### src/rtl/fetch_pkg.sv
// Shared types and constants for the RV32 fetch stage.
package fetch_pkg;

    localparam int unsigned XLEN    = 32;
    localparam int unsigned PC_STEP = 4;
    localparam logic [31:0] NOP     = 32'h0000_0013;

    typedef enum logic [1:0] {
        S_REQ  = 2'd0,
        S_WAIT = 2'd1,
        S_DROP = 2'd2
    } fetch_state_e;

    typedef struct packed {
        logic [XLEN-1:0] inst;
        logic [XLEN-1:0] pc;
    } fetch_entry_t;

endpackage

### src/rtl/instruction_fetch_if.sv
// Instruction-memory read port plus the decode-facing valid/ready port of the fetch stage.
interface instruction_fetch_if #(
    parameter int unsigned ADDR_WIDTH = 32,
    parameter int unsigned DATA_WIDTH = 32
) ();

    logic                  o_MemReq;
    logic [ADDR_WIDTH-1:0] o_MemAddr;
    logic                  i_MemReady;
    logic                  i_MemValid;
    logic [DATA_WIDTH-1:0] i_MemData;
    logic                  o_InstValid;
    logic [DATA_WIDTH-1:0] o_Inst;
    logic [ADDR_WIDTH-1:0] o_InstPc;
    logic                  i_InstReady;

    modport master (
        output o_MemReq, o_MemAddr, o_InstValid, o_Inst, o_InstPc,
        input  i_MemReady, i_MemValid, i_MemData, i_InstReady
    );

    modport slave (
        input  o_MemReq, o_MemAddr, o_InstValid, o_Inst, o_InstPc,
        output i_MemReady, i_MemValid, i_MemData, i_InstReady
    );

endinterface

### src/rtl/fetch_fifo.sv
// Synchronous instruction buffer: push/pop/flush, occupancy count, head read from registers.
module fetch_fifo #(
    parameter int unsigned DEPTH = 2,
    parameter type         entry_t = fetch_pkg::fetch_entry_t,
    parameter int unsigned CNT_W = $clog2(DEPTH + 1)
) (
    input  logic             i_Clock,
    input  logic             i_Reset,
    input  logic             i_Push,
    input  entry_t           i_PushData,
    input  logic             i_Pop,
    input  logic             i_Flush,
    output logic [CNT_W-1:0] o_Count,
    output logic             o_Valid,
    output entry_t           o_Head
);

    localparam int unsigned      PTR_W = $clog2(DEPTH);
    localparam logic [CNT_W-1:0] FULL  = CNT_W'(DEPTH);

    entry_t             mem_q [DEPTH];
    logic [PTR_W-1:0]   wr_ptr_q, rd_ptr_q;
    logic [CNT_W-1:0]   count_q;
    logic               push_en, pop_en;

    assign push_en = i_Push & (count_q != FULL) & ~i_Flush;
    assign pop_en  = i_Pop & (count_q != '0) & ~i_Flush;

    always_ff @(posedge i_Clock) begin
        if (push_en) begin
            mem_q[wr_ptr_q] <= i_PushData;
        end
    end

    always_ff @(posedge i_Clock or posedge i_Reset) begin
        if (i_Reset) begin
            wr_ptr_q <= '0;
            rd_ptr_q <= '0;
            count_q  <= '0;
        end else if (i_Flush) begin
            wr_ptr_q <= '0;
            rd_ptr_q <= '0;
            count_q  <= '0;
        end else begin
            if (push_en) wr_ptr_q <= wr_ptr_q + PTR_W'(1);
            if (pop_en)  rd_ptr_q <= rd_ptr_q + PTR_W'(1);
            unique case ({push_en, pop_en})
                2'b10:   count_q <= count_q + CNT_W'(1);
                2'b01:   count_q <= count_q - CNT_W'(1);
                default: count_q <= count_q;
            endcase
        end
    end

    assign o_Count = count_q;
    assign o_Valid = (count_q != '0);
    assign o_Head  = mem_q[rd_ptr_q];

endmodule

### src/rtl/instruction_fetch.sv
// RV32 fetch stage: single-outstanding instruction reads, buffered to decode, drives PC Register writes.
module instruction_fetch
    import fetch_pkg::*;
#(
    parameter int unsigned ADDR_WIDTH = 32,
    parameter int unsigned DATA_WIDTH = 32,
    parameter int unsigned DEPTH      = 2
) (
    input  logic                  i_Clock,
    input  logic                  i_Reset,
    input  logic [ADDR_WIDTH-1:0] i_Pc,
    output logic                  o_PcWrEnable,
    output logic [ADDR_WIDTH-1:0] o_PcNext,
    input  logic                  i_Redirect,
    input  logic [ADDR_WIDTH-1:0] i_RedirectAddr,
    instruction_fetch_if.master   bus
);

    localparam int unsigned           CNT_W      = $clog2(DEPTH + 1);
    localparam logic [CNT_W-1:0]      FULL       = CNT_W'(DEPTH);
    localparam logic [ADDR_WIDTH-1:0] ALIGN_MASK = ~ADDR_WIDTH'(3);

    typedef struct packed {
        logic [DATA_WIDTH-1:0] inst;
        logic [ADDR_WIDTH-1:0] pc;
    } entry_t;

    fetch_state_e          state_q, state_d;
    logic [ADDR_WIDTH-1:0] req_pc_q;
    logic                  redirect, accept, push, pop;
    logic [CNT_W-1:0]      fifo_count;
    logic                  fifo_valid;
    entry_t                fifo_head, push_data;

    // Outputs must sit at reset values while reset is held, so gate the pulse here.
    assign redirect  = i_Redirect & ~i_Reset;
    assign push_data = '{inst: bus.i_MemData, pc: req_pc_q};

    always_ff @(posedge i_Clock or posedge i_Reset) begin
        if (i_Reset) begin
            state_q  <= S_REQ;
            req_pc_q <= '0;
        end else begin
            state_q <= state_d;
            if (accept) req_pc_q <= i_Pc;
        end
    end

    always_comb begin
        state_d = state_q;
        unique case (state_q)
            S_REQ: begin
                if (accept) state_d = S_WAIT;
            end
            S_WAIT: begin
                if (bus.i_MemValid) state_d = S_REQ;
                else if (redirect)  state_d = S_DROP;
            end
            S_DROP: begin
                if (bus.i_MemValid) state_d = S_REQ;
            end
            default: state_d = S_REQ;
        endcase
    end

    always_comb begin
        bus.o_MemReq = ~i_Reset & (state_q == S_REQ) & (fifo_count < FULL) & ~redirect;
        bus.o_MemAddr = i_Pc & ALIGN_MASK;
        accept       = bus.o_MemReq & bus.i_MemReady;
        o_PcWrEnable = accept | redirect;
        o_PcNext     = redirect ? (i_RedirectAddr & ALIGN_MASK) : (i_Pc + ADDR_WIDTH'(PC_STEP));

        // A response landing with a redirect is stale, never buffered.
        push = (state_q == S_WAIT) & bus.i_MemValid & ~redirect & ~i_Reset;

        bus.o_InstValid = fifo_valid & ~redirect & ~i_Reset;
        pop             = bus.o_InstValid & bus.i_InstReady;
        bus.o_Inst      = bus.o_InstValid ? fifo_head.inst : DATA_WIDTH'(NOP);
        bus.o_InstPc    = bus.o_InstValid ? fifo_head.pc : '0;
    end

    fetch_fifo #(
        .DEPTH   (DEPTH),
        .entry_t (entry_t),
        .CNT_W   (CNT_W)
    ) u_fifo (
        .i_Clock    (i_Clock),
        .i_Reset    (i_Reset),
        .i_Push     (push),
        .i_PushData (push_data),
        .i_Pop      (pop),
        .i_Flush    (redirect),
        .o_Count    (fifo_count),
        .o_Valid    (fifo_valid),
        .o_Head     (fifo_head)
    );

endmodule

### src/flat_wrapper.sv
// flat-port wrapper written by rule: the top's interface ports become plain ports
module instruction_fetch_flat import fetch_pkg::*;
#(
    parameter int unsigned ADDR_WIDTH = 32,
    parameter int unsigned DATA_WIDTH = 32,
    parameter int unsigned DEPTH      = 2
)
  (i_Clock, i_Reset, i_Pc, o_PcWrEnable, o_PcNext, i_Redirect, i_RedirectAddr, bus_o_MemReq, bus_o_MemAddr, bus_o_InstValid, bus_o_Inst, bus_o_InstPc, bus_i_MemReady, bus_i_MemValid, bus_i_MemData, bus_i_InstReady);
  instruction_fetch_if #(.ADDR_WIDTH(ADDR_WIDTH), .DATA_WIDTH(DATA_WIDTH)) bus_i ();
  input  logic i_Clock;
  input  logic i_Reset;
  input  logic [ADDR_WIDTH-1:0] i_Pc;
  output logic o_PcWrEnable;
  output logic [ADDR_WIDTH-1:0] o_PcNext;
  input  logic i_Redirect;
  input  logic [ADDR_WIDTH-1:0] i_RedirectAddr;
  output wire logic [$bits(bus_i.o_MemReq)-1:0] bus_o_MemReq;
  output wire logic [$bits(bus_i.o_MemAddr)-1:0] bus_o_MemAddr;
  output wire logic [$bits(bus_i.o_InstValid)-1:0] bus_o_InstValid;
  output wire logic [$bits(bus_i.o_Inst)-1:0] bus_o_Inst;
  output wire logic [$bits(bus_i.o_InstPc)-1:0] bus_o_InstPc;
  input wire logic [$bits(bus_i.i_MemReady)-1:0] bus_i_MemReady;
  input wire logic [$bits(bus_i.i_MemValid)-1:0] bus_i_MemValid;
  input wire logic [$bits(bus_i.i_MemData)-1:0] bus_i_MemData;
  input wire logic [$bits(bus_i.i_InstReady)-1:0] bus_i_InstReady;
  assign bus_o_MemReq = bus_i.o_MemReq;
  assign bus_o_MemAddr = bus_i.o_MemAddr;
  assign bus_o_InstValid = bus_i.o_InstValid;
  assign bus_o_Inst = bus_i.o_Inst;
  assign bus_o_InstPc = bus_i.o_InstPc;
  assign bus_i.i_MemReady = bus_i_MemReady;
  assign bus_i.i_MemValid = bus_i_MemValid;
  assign bus_i.i_MemData = bus_i_MemData;
  assign bus_i.i_InstReady = bus_i_InstReady;
  instruction_fetch #(.ADDR_WIDTH(ADDR_WIDTH), .DATA_WIDTH(DATA_WIDTH), .DEPTH(DEPTH)) u_core (.i_Clock(i_Clock), .i_Reset(i_Reset), .i_Pc(i_Pc), .o_PcWrEnable(o_PcWrEnable), .o_PcNext(o_PcNext), .i_Redirect(i_Redirect), .i_RedirectAddr(i_RedirectAddr), .bus(bus_i));
endmodule
### config.mk
export PLATFORM = asap7
export DESIGN_NAME = instruction_fetch_flat
export DESIGN_NICKNAME = d
export VERILOG_FILES = /design/src/rtl/fetch_pkg.sv /design/src/rtl/instruction_fetch_if.sv /design/src/rtl/fetch_fifo.sv /design/src/rtl/instruction_fetch.sv /design/src/flat_wrapper.sv
export SDC_FILE = /design/constraint.sdc
export NUM_CORES = 1
export LEC_CHECK = 0
export ABC_CLOCK_PERIOD_IN_PS = 540
export BUFFER_PORTS_ARGS = -buffer_cell BUFx2_ASAP7_75t_R
export CORE_ASPECT_RATIO = 1.2
export CORE_MARGIN = 0.5
export CORE_UTILIZATION = 40
export CORNER = TC
export DETAILED_ROUTE_END_ITERATION = 10
export GPL_ROUTABILITY_DRIVEN = 0
export HOLD_SLACK_MARGIN = 5.0
export PLACE_DENSITY = 0.74
export SETUP_SLACK_MARGIN = 2.0
export SYNTH_ARGS = -nofsm -noshare
export SYNTH_HDL_FRONTEND = slang
export SYNTH_SLANG_ARGS = --single-unit
### constraint.sdc
# times in ps, capacitances in fF
create_clock -name i_Clock -period 540 [get_ports i_Clock]
set_clock_uncertainty 15 [all_clocks]
set_input_delay 81 -clock i_Clock [delete_from_list [all_inputs] [get_ports i_Clock]]
set_output_delay 81 -clock i_Clock [all_outputs]
set_load 3 [all_outputs]
==> results of run 1 <==
flip-flops by register name, indices dropped and copies added, names as in the netlist:
| signal | cells |
|---|---|
| u_core.u_fifo.wr_ptr_q | 1 |
| u_core.state_q | 2 |
| u_core.u_fifo.rd_ptr_q | 1 |
| u_core.u_fifo.o_Count | 2 |
| u_core.u_fifo.mem_q | 128 |
| u_core.req_pc_q | 32 |
stage by stage:
| step | area (um^2) | setup slack [ps] | hold WS [ps] |
|---|---|---|---|
| after global placement | 149.8 | 110.8 | 37.75 |
| after floorplan | 136.8 | 155.6 | 36.61 |
| after global routing | 157.2 | 59.67 | 5.050 |
| after CTS | 156.5 | 74.23 | 5.889 |
| after detailed placement | 149.8 | 109.6 | 38.21 |
| final | 157.2 | 79.20 | 11.70 |
kinds of logic (layout without fill, tap and decap cells):
family          after synthesis  after routing  synth area share [%]
xor+xnor                     15             15                 1.780
compound gates              276            276                 22.99
flops                       166            166                 38.27
buf+inv                     252            414                 11.28
other cells                   2             40               0.06471
simple gates                355            355                 25.61
layout make-up:
| type | instances | area (um^2) |
|---|---|---|
| Multi-Input combinational cell | 646 | 68.12 |
| Tap cell | 148 | 4.316 |
| Tie cell | 40 | 1.750 |
| Timing Repair Buffer | 262 | 19.77 |
| Clock inverter | 7 | 0.8019 |
| Inverter | 120 | 5.278 |
| Fill cell | 1677 | 177.3 |
| Clock buffer | 25 | 5.438 |
| Sequential cell | 166 | 51.73 |
final timing paths:
path	to
setup / recovery	bus_o_InstPc[25]
hold / removal	u_core.req_pc_q[24]
setup reg to reg	u_core.u_fifo.mem_q[1][44]
hold reg to reg	u_core.u_fifo.mem_q[1][2]
max in group asynchronous	u_core.req_pc_q[31]
min in group asynchronous	u_core.req_pc_q[1]
cells in the final DEF (no fill, tap or decap), types with 18 or more instances in the layout:
master	netlist	routed
BUFx2	114	244
AND4x1	143	143
DFFHQNx1	128	128
INVx1	120	120
NAND2x1	108	108
AO21x1	85	85
AOI21x1	69	69
OA211x2	62	62
DFFASRHQNx1	38	38
TIEHIx1	1	38
OA21x2	37	37
AND3x1	34	34
AND2x2	24	24
BUFx10	0	18
metal layers:
layer	wire, um	track usage, %
M7	0	0
M6	0	0
M5	68	2.572
M4	305	3.360
M3	1497	19.64
M2	1136	22.02
where the power goes:
group	total (W)	internal, W	switching, W
clock network	0.000360	0.000216	0.000144
logic	0.000202	0.000101	0.000100
registers	0.000501	0.000452	0.0000490
total	0.00106	0.000770	0.000293
worst max-delay path, cell delays in order (launching register included):
cell,delay [ps]
DFFASRHQNx1,126
BUFx6f,58
NAND2x1,14
OA211x2,39
BUFx2,26
what timing repair did:
item,CTS,global route
endpoints found under the setup margin,0,0
hold endpoints to repair,7,9
hold buffers,7,9
==> out/results.ini, run 1 <==
[die]
dieArea_um2 = 375.9
die_y_um = 21.14
num_rows = 74
fp.dieW_um = 17.78
initial_core_util_pct = 40.42
core-area_um2 = 334.5
ios = 233

[worst_setup_path]
worstSetupPathType = register to primary output
r2r_cells = 5
end_kind = primary output
r2r_slack_ps = 159
critPathRequiredTime_ps = 444
crit_start = u_core.u_fifo.rd_ptr_q
reg2reg_from = u_core.state_q[0]
cp_max_fo = 36
cp.arrival_ps = 365
startpoint_type = register

[place]
io_buffers = 228
dp.cells = 1366
dp_hpwl_um = 1976

[run_status]
failed_checks = slew limit
outcome = finished, violations left

[grt]
grt_first_pass_wirelength_um = 4803
grt_max_degree = 131
track_usage_pct = 9.741
grt_overflow = 0
grt_pass1_vias = 9677

[pwr]
total_power_w = 0.001063
power.density_nw_per_um2 = 6761
irDropWorstVdd_v = 0.002044
leakage_nw = 137.4

[synthesis]
post-synth-top-count-cell = AND4x1
async_reset_ff_share_pct = 22.89
ys_warn_count = 1
ys_seq_area_share_pct = 38.27
yosysTopAreaCell = DFFHQNx1
synthFlopType = DFFHQNx1
syn_area_um2 = 135.2
syn_inst = 1066
ys_ff_latch = 166
syn_avg_cell_area_um2 = 0.1268
synth_top_cell_area_share_pct = 27.61
ys_types = 34
yosys-top-cells-count = AND4x1, DFFHQNx1, INVx1, BUFx2, NAND2x1
netlist_top_cells_area = DFFHQNx1, AND4x1, DFFASRHQNx1

[timing]
period_needed_ps = 460.8
maxSlewViolCount = 44
tns_ps = 0
worst_slew_pin_slew_ps = 341.0
setup_viol = 0
max-slew-margin-rel_pct = -6.576
fin_crit_sh_pct = 85.33
rsz0062_at_grt = false
fmax_mhz = 2170
hold_viol = 0

[worst_hold_path]
worstHoldStart = i_Pc[24]
hold_depth = 2
hold_path_class = input port to register

[cts]
cts_max_path_buffers = 2
clock_latency_ps = 86
cts_resized = 0
cts.sinks = 166
clk_pin_slew_ps = 17
cts_setup_buffers = 0
cts_tree = built
h-tree-depth = 4
cts_buffers = 17
cts-root-buf = BUFx4

[layout]
fin_util_pct = 47.00
stdcell_count = 1414
drive_gt1_share_pct = 36.02
syn_to_final_growth_pct = 16.29
nets = 1355
diodes = 0

[route]
vias = 10440
viasPerCell = 7.384
wl_per_cell_um = 2.127
drc = 0
dr.first_iter.drc_count = 246
postRouteAntennaNets = 0
drtPass1Iterations = 4
totalWireLength_um = 3007

[flow_run]
drv_cap = 0

(Power assumes the default switching activity.)
==> run 2, diff against run 1 <==
HOLD_SLACK_MARGIN = 3.0   (was 5.0)
SYNTH_HIERARCHICAL = 1   (was default)
SYNTH_MINIMUM_KEEP_SIZE = 0   (was default)
==> out/results.ini, run 2 <==
[synthesis]
ys_seq_area_share_pct = 36.87  ; was 38.27%
ys_ff_latch = 166  ; unchanged
ys_types = 34  ; unchanged
ys_warn_count = 34  ; was 1
syn_avg_cell_area_um2 = 0.1244  ; was 0.1268 um^2
netlist_top_cells_area = DFFHQNx1, DFFASRHQNx1, AND3x1  ; was DFFHQNx1, AND4x1, DFFASRHQNx1
post-synth-top-count-cell = AND3x1  ; was AND4x1
synthFlopType = DFFHQNx1  ; unchanged
synth_top_cell_area_share_pct = 26.60  ; was 27.61%
yosysTopAreaCell = DFFHQNx1  ; unchanged
async_reset_ff_share_pct = 22.89  ; unchanged
syn_inst = 1128  ; was 1066
syn_area_um2 = 140.3  ; was 135.2 um^2
yosys-top-cells-count = AND3x1, DFFHQNx1, INVx1, NAND2x1, OA21x2  ; was AND4x1, DFFHQNx1, INVx1, BUFx2, NAND2x1

[timing]
setup_viol = 0  ; unchanged
maxSlewViolCount = 0  ; was 44
period_needed_ps = 497.0  ; was 460.8 ps
worst_slew_pin_slew_ps = 265.2  ; was 341.0 ps
fmax_mhz = 2012  ; was 2170 MHz
fin_crit_sh_pct = 92.03  ; was 85.33%
hold_slack_ps = 11.62  ; was 11.70 ps
rsz0062_at_grt = false  ; unchanged
hold_viol = 0  ; unchanged
max-slew-margin-rel_pct = 17.13  ; was -6.576%
tns_ps = 0  ; unchanged

[route]
totalWireLength_um = 3061  ; was 3007 um
dr.first_iter.drc_count = 172  ; was 246
dr.max_layer_used = M5  ; unchanged
drc = 0  ; unchanged
wl_per_cell_um = 2.031  ; was 2.127 um
vias = 10590  ; was 10440
viasPerCell = 7.027  ; was 7.384
postRouteAntennaNets = 0  ; unchanged
wl_m2_um = 1208  ; was 1136 um
wl_m3_um = 1535  ; was 1497 um
drtPass1Iterations = 2  ; was 4
wl_m4_um = 227  ; was 305 um

[layout]
mostFrequentLayoutCells = BUFx2, AND3x1, DFFHQNx1  ; was BUFx2, AND4x1, DFFHQNx1
register_area_um2 = 51.73  ; unchanged
design_area_um2 = 161.2  ; was 157.2 um^2
reg_top3 = u_core/u_fifo/mem_q (128), u_core/req_pc_q (32)  ; was u_core.u_fifo.mem_q (128), u_core.req_pc_q (32)
drive_gt1_share_pct = 39.13  ; was 36.02%
final_common_cell = BUFx2  ; unchanged
nets = 1446  ; was 1355
stdcell_count = 1507  ; was 1414
multi_input_comb_area_um2 = 71.14  ; was 68.12 um^2
largest_reg_flops = 128  ; unchanged
n_fill_cell = 1790  ; was 1677
syn_to_final_growth_pct = 14.86  ; was 16.29%
largest_register = u_core/u_fifo/mem_q  ; was u_core.u_fifo.mem_q
diodes = 0  ; unchanged

[cts]
cts_max_path_buffers = 2  ; unchanged
cts_buffers = 17  ; unchanged
cts_resized = 0  ; unchanged
cts.sinks = 166  ; unchanged
cts-root-buf = BUFx4  ; unchanged
h-tree-depth = 4  ; unchanged
cts_tree = built  ; unchanged
clock_latency_ps = 86  ; about the same
clk_pin_slew_ps = 17  ; about the same

[die]
die_y_um = 21.52  ; was 21.14 um
num_rows = 75  ; was 74
ios = 233  ; unchanged
dieArea_um2 = 389.3  ; was 375.9 um^2
core-area_um2 = 344.5  ; was 334.5 um^2
fp.dieW_um = 18.10  ; was 17.78 um
initial_core_util_pct = 40.73  ; was 40.42%

[grt]
track_usage_pct = 9.563  ; was 9.741%
grt_overflow = 0  ; unchanged
grt_pass1_vias = 9857  ; was 9677
grt_max_degree = 91  ; was 131
grt_first_pass_wirelength_um = 4756  ; was 4803 um

[worst_setup_path]
startpoint_type = register  ; unchanged
critPathRequiredTime_ps = 444  ; about the same
cp_max_fo = 29  ; was 36
r2r_slack_ps = 158  ; was 159 ps
end_kind = primary output  ; unchanged
cp.arrival_ps = 401  ; was 365 ps
crit_start = u_core/u_fifo/o_Count[0]  ; was u_core.u_fifo.rd_ptr_q
r2r_cells = 6  ; was 5
reg2reg_from = u_core/u_fifo/o_Count[1]  ; was u_core.state_q[0]
worstSetupPathType = register to primary output  ; unchanged
reg2reg_to = u_core/u_fifo/o_Count[0]  ; was u_core.u_fifo.mem_q[1][44]

[place]
dpl_cell_area_um2 = 153.0  ; was 149.8 um^2
dp.cells = 1436  ; was 1366
dp_hpwl_um = 2042  ; was 1976 um
io_buffers = 228  ; unchanged

[flow_run]
drv_cap = 0  ; unchanged

[worst_hold_path]
worstHoldStart = i_Pc[28]  ; was i_Pc[24]
hold_depth = 2  ; unchanged
hold_path_class = input port to register  ; unchanged
min_to = u_core/req_pc_q[28]  ; was u_core.req_pc_q[24]

[pwr]
irDropWorstVdd_v = 0.002125  ; was 0.002044 V
leakage_nw = 137.5  ; was 137.4 nW
power.density_nw_per_um2 = 7431  ; was 6761 nW/um^2

[run_status]
outcome = finished clean  ; was finished, violations left

[run 2: how the worst max path moves through the flow]
stage                                 end  slack (ps)  cells after the start
3_3_place_gp                bus_o_Inst[0]         107                      6
6_report                   bus_o_Inst[11]          43                      4
5_1_grt                    bus_o_Inst[19]          29                      4
4_1_cts                    bus_o_Inst[19]          46                      4
3_5_place_dp                bus_o_Inst[0]         101                      6
2_1_floorplan  u_core/u_fifo/mem_q[0][40]         159                     12
[run 2: layout make-up]
class	count	area share [%]
clock buffers	25	2.841
clock inverters	7	0.4252
inverters	127	3.492
multi-input cells	709	44.14
flip-flops and latches	166	32.10
well taps	150	2.714
tie cells	40	1.086
repair buffers	283	13.20
[run 2: kinds of logic after synthesis]
family                    Yosys count  share of synthesized area [%]
DFF                               166                          36.87
xor gates and xnor gates           14                          1.600
buffers and inverters             250                          12.34
and+or+nand+nor                   352                          22.84
AOI/OAI and AO/OA                 343                          26.26
other                               3                        0.09353
[run 2: metal layers]
layer	GRT usage (%)	up-vias
M1	-	4163
M7	0	-
M2	21.48	5740
M6	0	0
M4	2.426	111
M5	2.787	0
M3	19.92	576
[run 2: timing repair]
action / 4_1_cts / 5_1_grt
endpoints found under the setup margin: 0 / 0
hold buffers: 35 / 4
setup buffers: 0 / 0
hold endpoints to repair: 36 / 4
[run 2: worst max-delay path, cell delays in order (launching register included)]
cell and delay [ps]:
DFFASRHQNx1 84, NAND2x1 98, BUFx6f 52, AND3x1 35, BUFx2 26
[run 2: power by group]
| group | leakage [nW] | internal [W] | total (W) | switching (W) |
|---|---|---|---|---|
| Sequential | 35.6 | 0.000484 | 0.000547 | 0.0000630 |
| Combinational | 94.3 | 0.000187 | 0.000330 | 0.000143 |
| Clock | 7.51 | 0.000178 | 0.000321 | 0.000143 |
| Total | 137 | 0.000848 | 0.00120 | 0.000349 |
[run 2: metrics by stage]
stage          worst slack (ps)  power [W]  util (%)
6_report                  43.05   0.001198     46.79
5_1_grt                   28.85   0.001236     46.79
4_1_cts                   46.34   0.001203     46.70
3_5_place_dp              100.8  0.0008840     44.43
3_3_place_gp              106.9  0.0008780     44.43
2_1_floorplan             159.4  0.0008347         -
==> run 3, diff against run 2 <==
CORE_MARGIN = 0.75   (was 0.5)
==> out/results.ini, run 3 (same netlist as run 2, synthesis figures left out) <==
[run_status]
outcome = finished clean  ; unchanged

[die]
initial_core_util_pct = 40.60  ; was 40.73%
core-area_um2 = 345.5  ; was 344.5 um^2
die_y_um = 22.02  ; was 21.52 um
num_rows = 75  ; unchanged
ios = 233  ; unchanged
dieArea_um2 = 409.4  ; was 389.3 um^2
fp.dieW_um = 18.60  ; was 18.10 um

[grt]
track_usage_pct = 9.107  ; was 9.563%
grt_first_pass_wirelength_um = 4835  ; was 4756 um
grt_pass1_vias = 9902  ; was 9857
grt_max_degree = 89  ; was 91
grt_overflow = 0  ; unchanged

[worst_setup_path]
worstSetupPathType = register to primary output  ; unchanged
r2r_slack_ps = 172  ; was 158 ps
end_kind = primary output  ; unchanged
cp.arrival_ps = 387  ; was 401 ps
r2r_cells = 6  ; unchanged
reg2reg_to = u_core/u_fifo/mem_q[1][33]  ; was u_core/u_fifo/o_Count[0]
startpoint_type = register  ; unchanged
cp_max_fo = 27  ; was 29
reg2reg_from = u_core/state_q[0]  ; was u_core/u_fifo/o_Count[1]
critPathRequiredTime_ps = 444  ; about the same

[worst_hold_path]
hold_depth = 2  ; unchanged
min_to = u_core/req_pc_q[30]  ; was u_core/req_pc_q[28]
worstHoldStart = i_Pc[30]  ; was i_Pc[28]
hold_path_class = input port to register  ; unchanged

[cts]
cts-root-buf = BUFx4  ; unchanged
cts_resized = 0  ; unchanged
cts_buffers = 17  ; unchanged
cts_tree = built  ; unchanged
clock_latency_ps = 87  ; was 86 ps
clk_pin_slew_ps = 17  ; about the same
cts_setup_buffers = 0  ; unchanged
cts.sinks = 166  ; unchanged
cts_max_path_buffers = 2  ; unchanged
h-tree-depth = 4  ; unchanged
postCtsHoldBufs = 36  ; was 35

[layout]
n_fill_cell = 1732  ; was 1790
register_area_um2 = 51.73  ; unchanged
nets = 1445  ; was 1446
diodes = 0  ; unchanged
multi_input_comb_area_um2 = 71.14  ; unchanged
syn_to_final_growth_pct = 15.74  ; was 14.86%
drive_gt1_share_pct = 39.01  ; was 39.13%
final_common_cell = BUFx2  ; unchanged
reg_top3 = u_core/u_fifo/mem_q (128), u_core/req_pc_q (32)  ; unchanged
largest_register = u_core/u_fifo/mem_q  ; unchanged
mostFrequentLayoutCells = BUFx2, AND3x1, DFFHQNx1  ; unchanged
largest_reg_flops = 128  ; unchanged

[route]
wl_m3_um = 1512  ; was 1535 um
postRouteAntennaNets = 0  ; unchanged
dr.first_iter.drc_count = 178  ; was 172
wl_m4_um = 266  ; was 227 um
drtPass1Iterations = 3  ; was 2
wl_m2_um = 1214  ; was 1208 um
wl_per_cell_um = 2.050  ; was 2.031 um
viasPerCell = 6.979  ; was 7.027
vias = 10510  ; was 10590
totalWireLength_um = 3088  ; was 3061 um
drc = 0  ; unchanged

[timing]
maxSlewViolCount = 0  ; unchanged
hold_viol = 0  ; unchanged
fmax_mhz = 2070  ; was 2012 MHz
rsz0062_at_grt = false  ; unchanged
max-slew-margin-rel_pct = 31.30  ; was 17.13%
worst_slew_pin_slew_ps = 219.8  ; was 265.2 ps
fin_crit_sh_pct = 89.47  ; was 92.03%
tns_ps = 0  ; unchanged
setup_viol = 0  ; unchanged
period_needed_ps = 483.1  ; was 497.0 ps

[place]
dp_hpwl_um = 2084  ; was 2042 um
io_buffers = 228  ; unchanged

[pwr]
leakage_nw = 138.5  ; was 137.5 nW
power.density_nw_per_um2 = 7629  ; was 7431 nW/um^2
irDropWorstVdd_v = 0.002195  ; was 0.002125 V
total_power_w = 0.001239  ; was 0.001198 W

[flow_run]
drv_cap = 0  ; unchanged

-- run 3: worst max path at each step --
stage / startpoint / to / cells past startpoint
floorplan: i_Reset / u_core/u_fifo/mem_q[0][40] / 12
global placement: i_Reset / u_core/u_fifo/mem_q[1][54] / 9
detailed placement: i_Reset / u_core/u_fifo/mem_q[1][57] / 9
CTS: u_core/u_fifo/o_Count[0] / bus_o_InstPc[11] / 4
global route: u_core/u_fifo/o_Count[0] / bus_o_Inst[22] / 4
finish: u_core/u_fifo/o_Count[0] / bus_o_Inst[22] / 4
-- run 3: per-layer routing --
layer	part of all wire [%]	track usage [%]	up-vias
M1	-	-	4161
M5	3.1	2.668	0
M6	0	0	0
M7	0	0	-
M4	8.6	3.057	107
M3	49	18.76	618
M2	39	19.94	5624
-- run 3: critical path, cell delays in order, from the launching register on --
cell         delay, ps
DFFASRHQNx1         85
NAND2x1             80
BUFx3               64
AND3x1              37
BUFx2               25
-- run 3: metrics by stage --
step / utilization (%) / worst slack (ps) / hold slack [ps] / std cells / cell area, um^2
floorplan: - / 159.4 / 48.47 / 1165 / 141.9
global placement: 44.28 / 79.25 / 49.68 / 1437 / 153.0
detailed placement: 44.28 / 76.58 / 49.66 / 1437 / 153.0
CTS: 46.97 / 49.65 / 4.423 / 1505 / 162.3
global route: 47.00 / 33.55 / 3.610 / 1506 / 162.4
finish: 47.00 / 56.86 / 10.42 / 1506 / 162.4
-- run 3: area by class of cell --
cell class                      count  share of cell area, %
Multi-Input combinational cell    709                  43.80
Clock buffer                       23                  3.205
Timing Repair Buffer              282                  12.99
Tap cell                          150                  2.693
Inverter                          127                  3.466
Tie cell                           40                  1.077
Sequential cell                   166                  31.85
Clock inverter                      9                 0.9068
-- run 3: power by group --
part,leakage (nW),internal (W),switching [W],total [W]
sequential,35.6,0.000483,0.0000630,0.000546
combinational,93.9,0.000186,0.000143,0.000329
clock,8.94,0.000213,0.000151,0.000363
total,138,0.000882,0.000356,0.00124
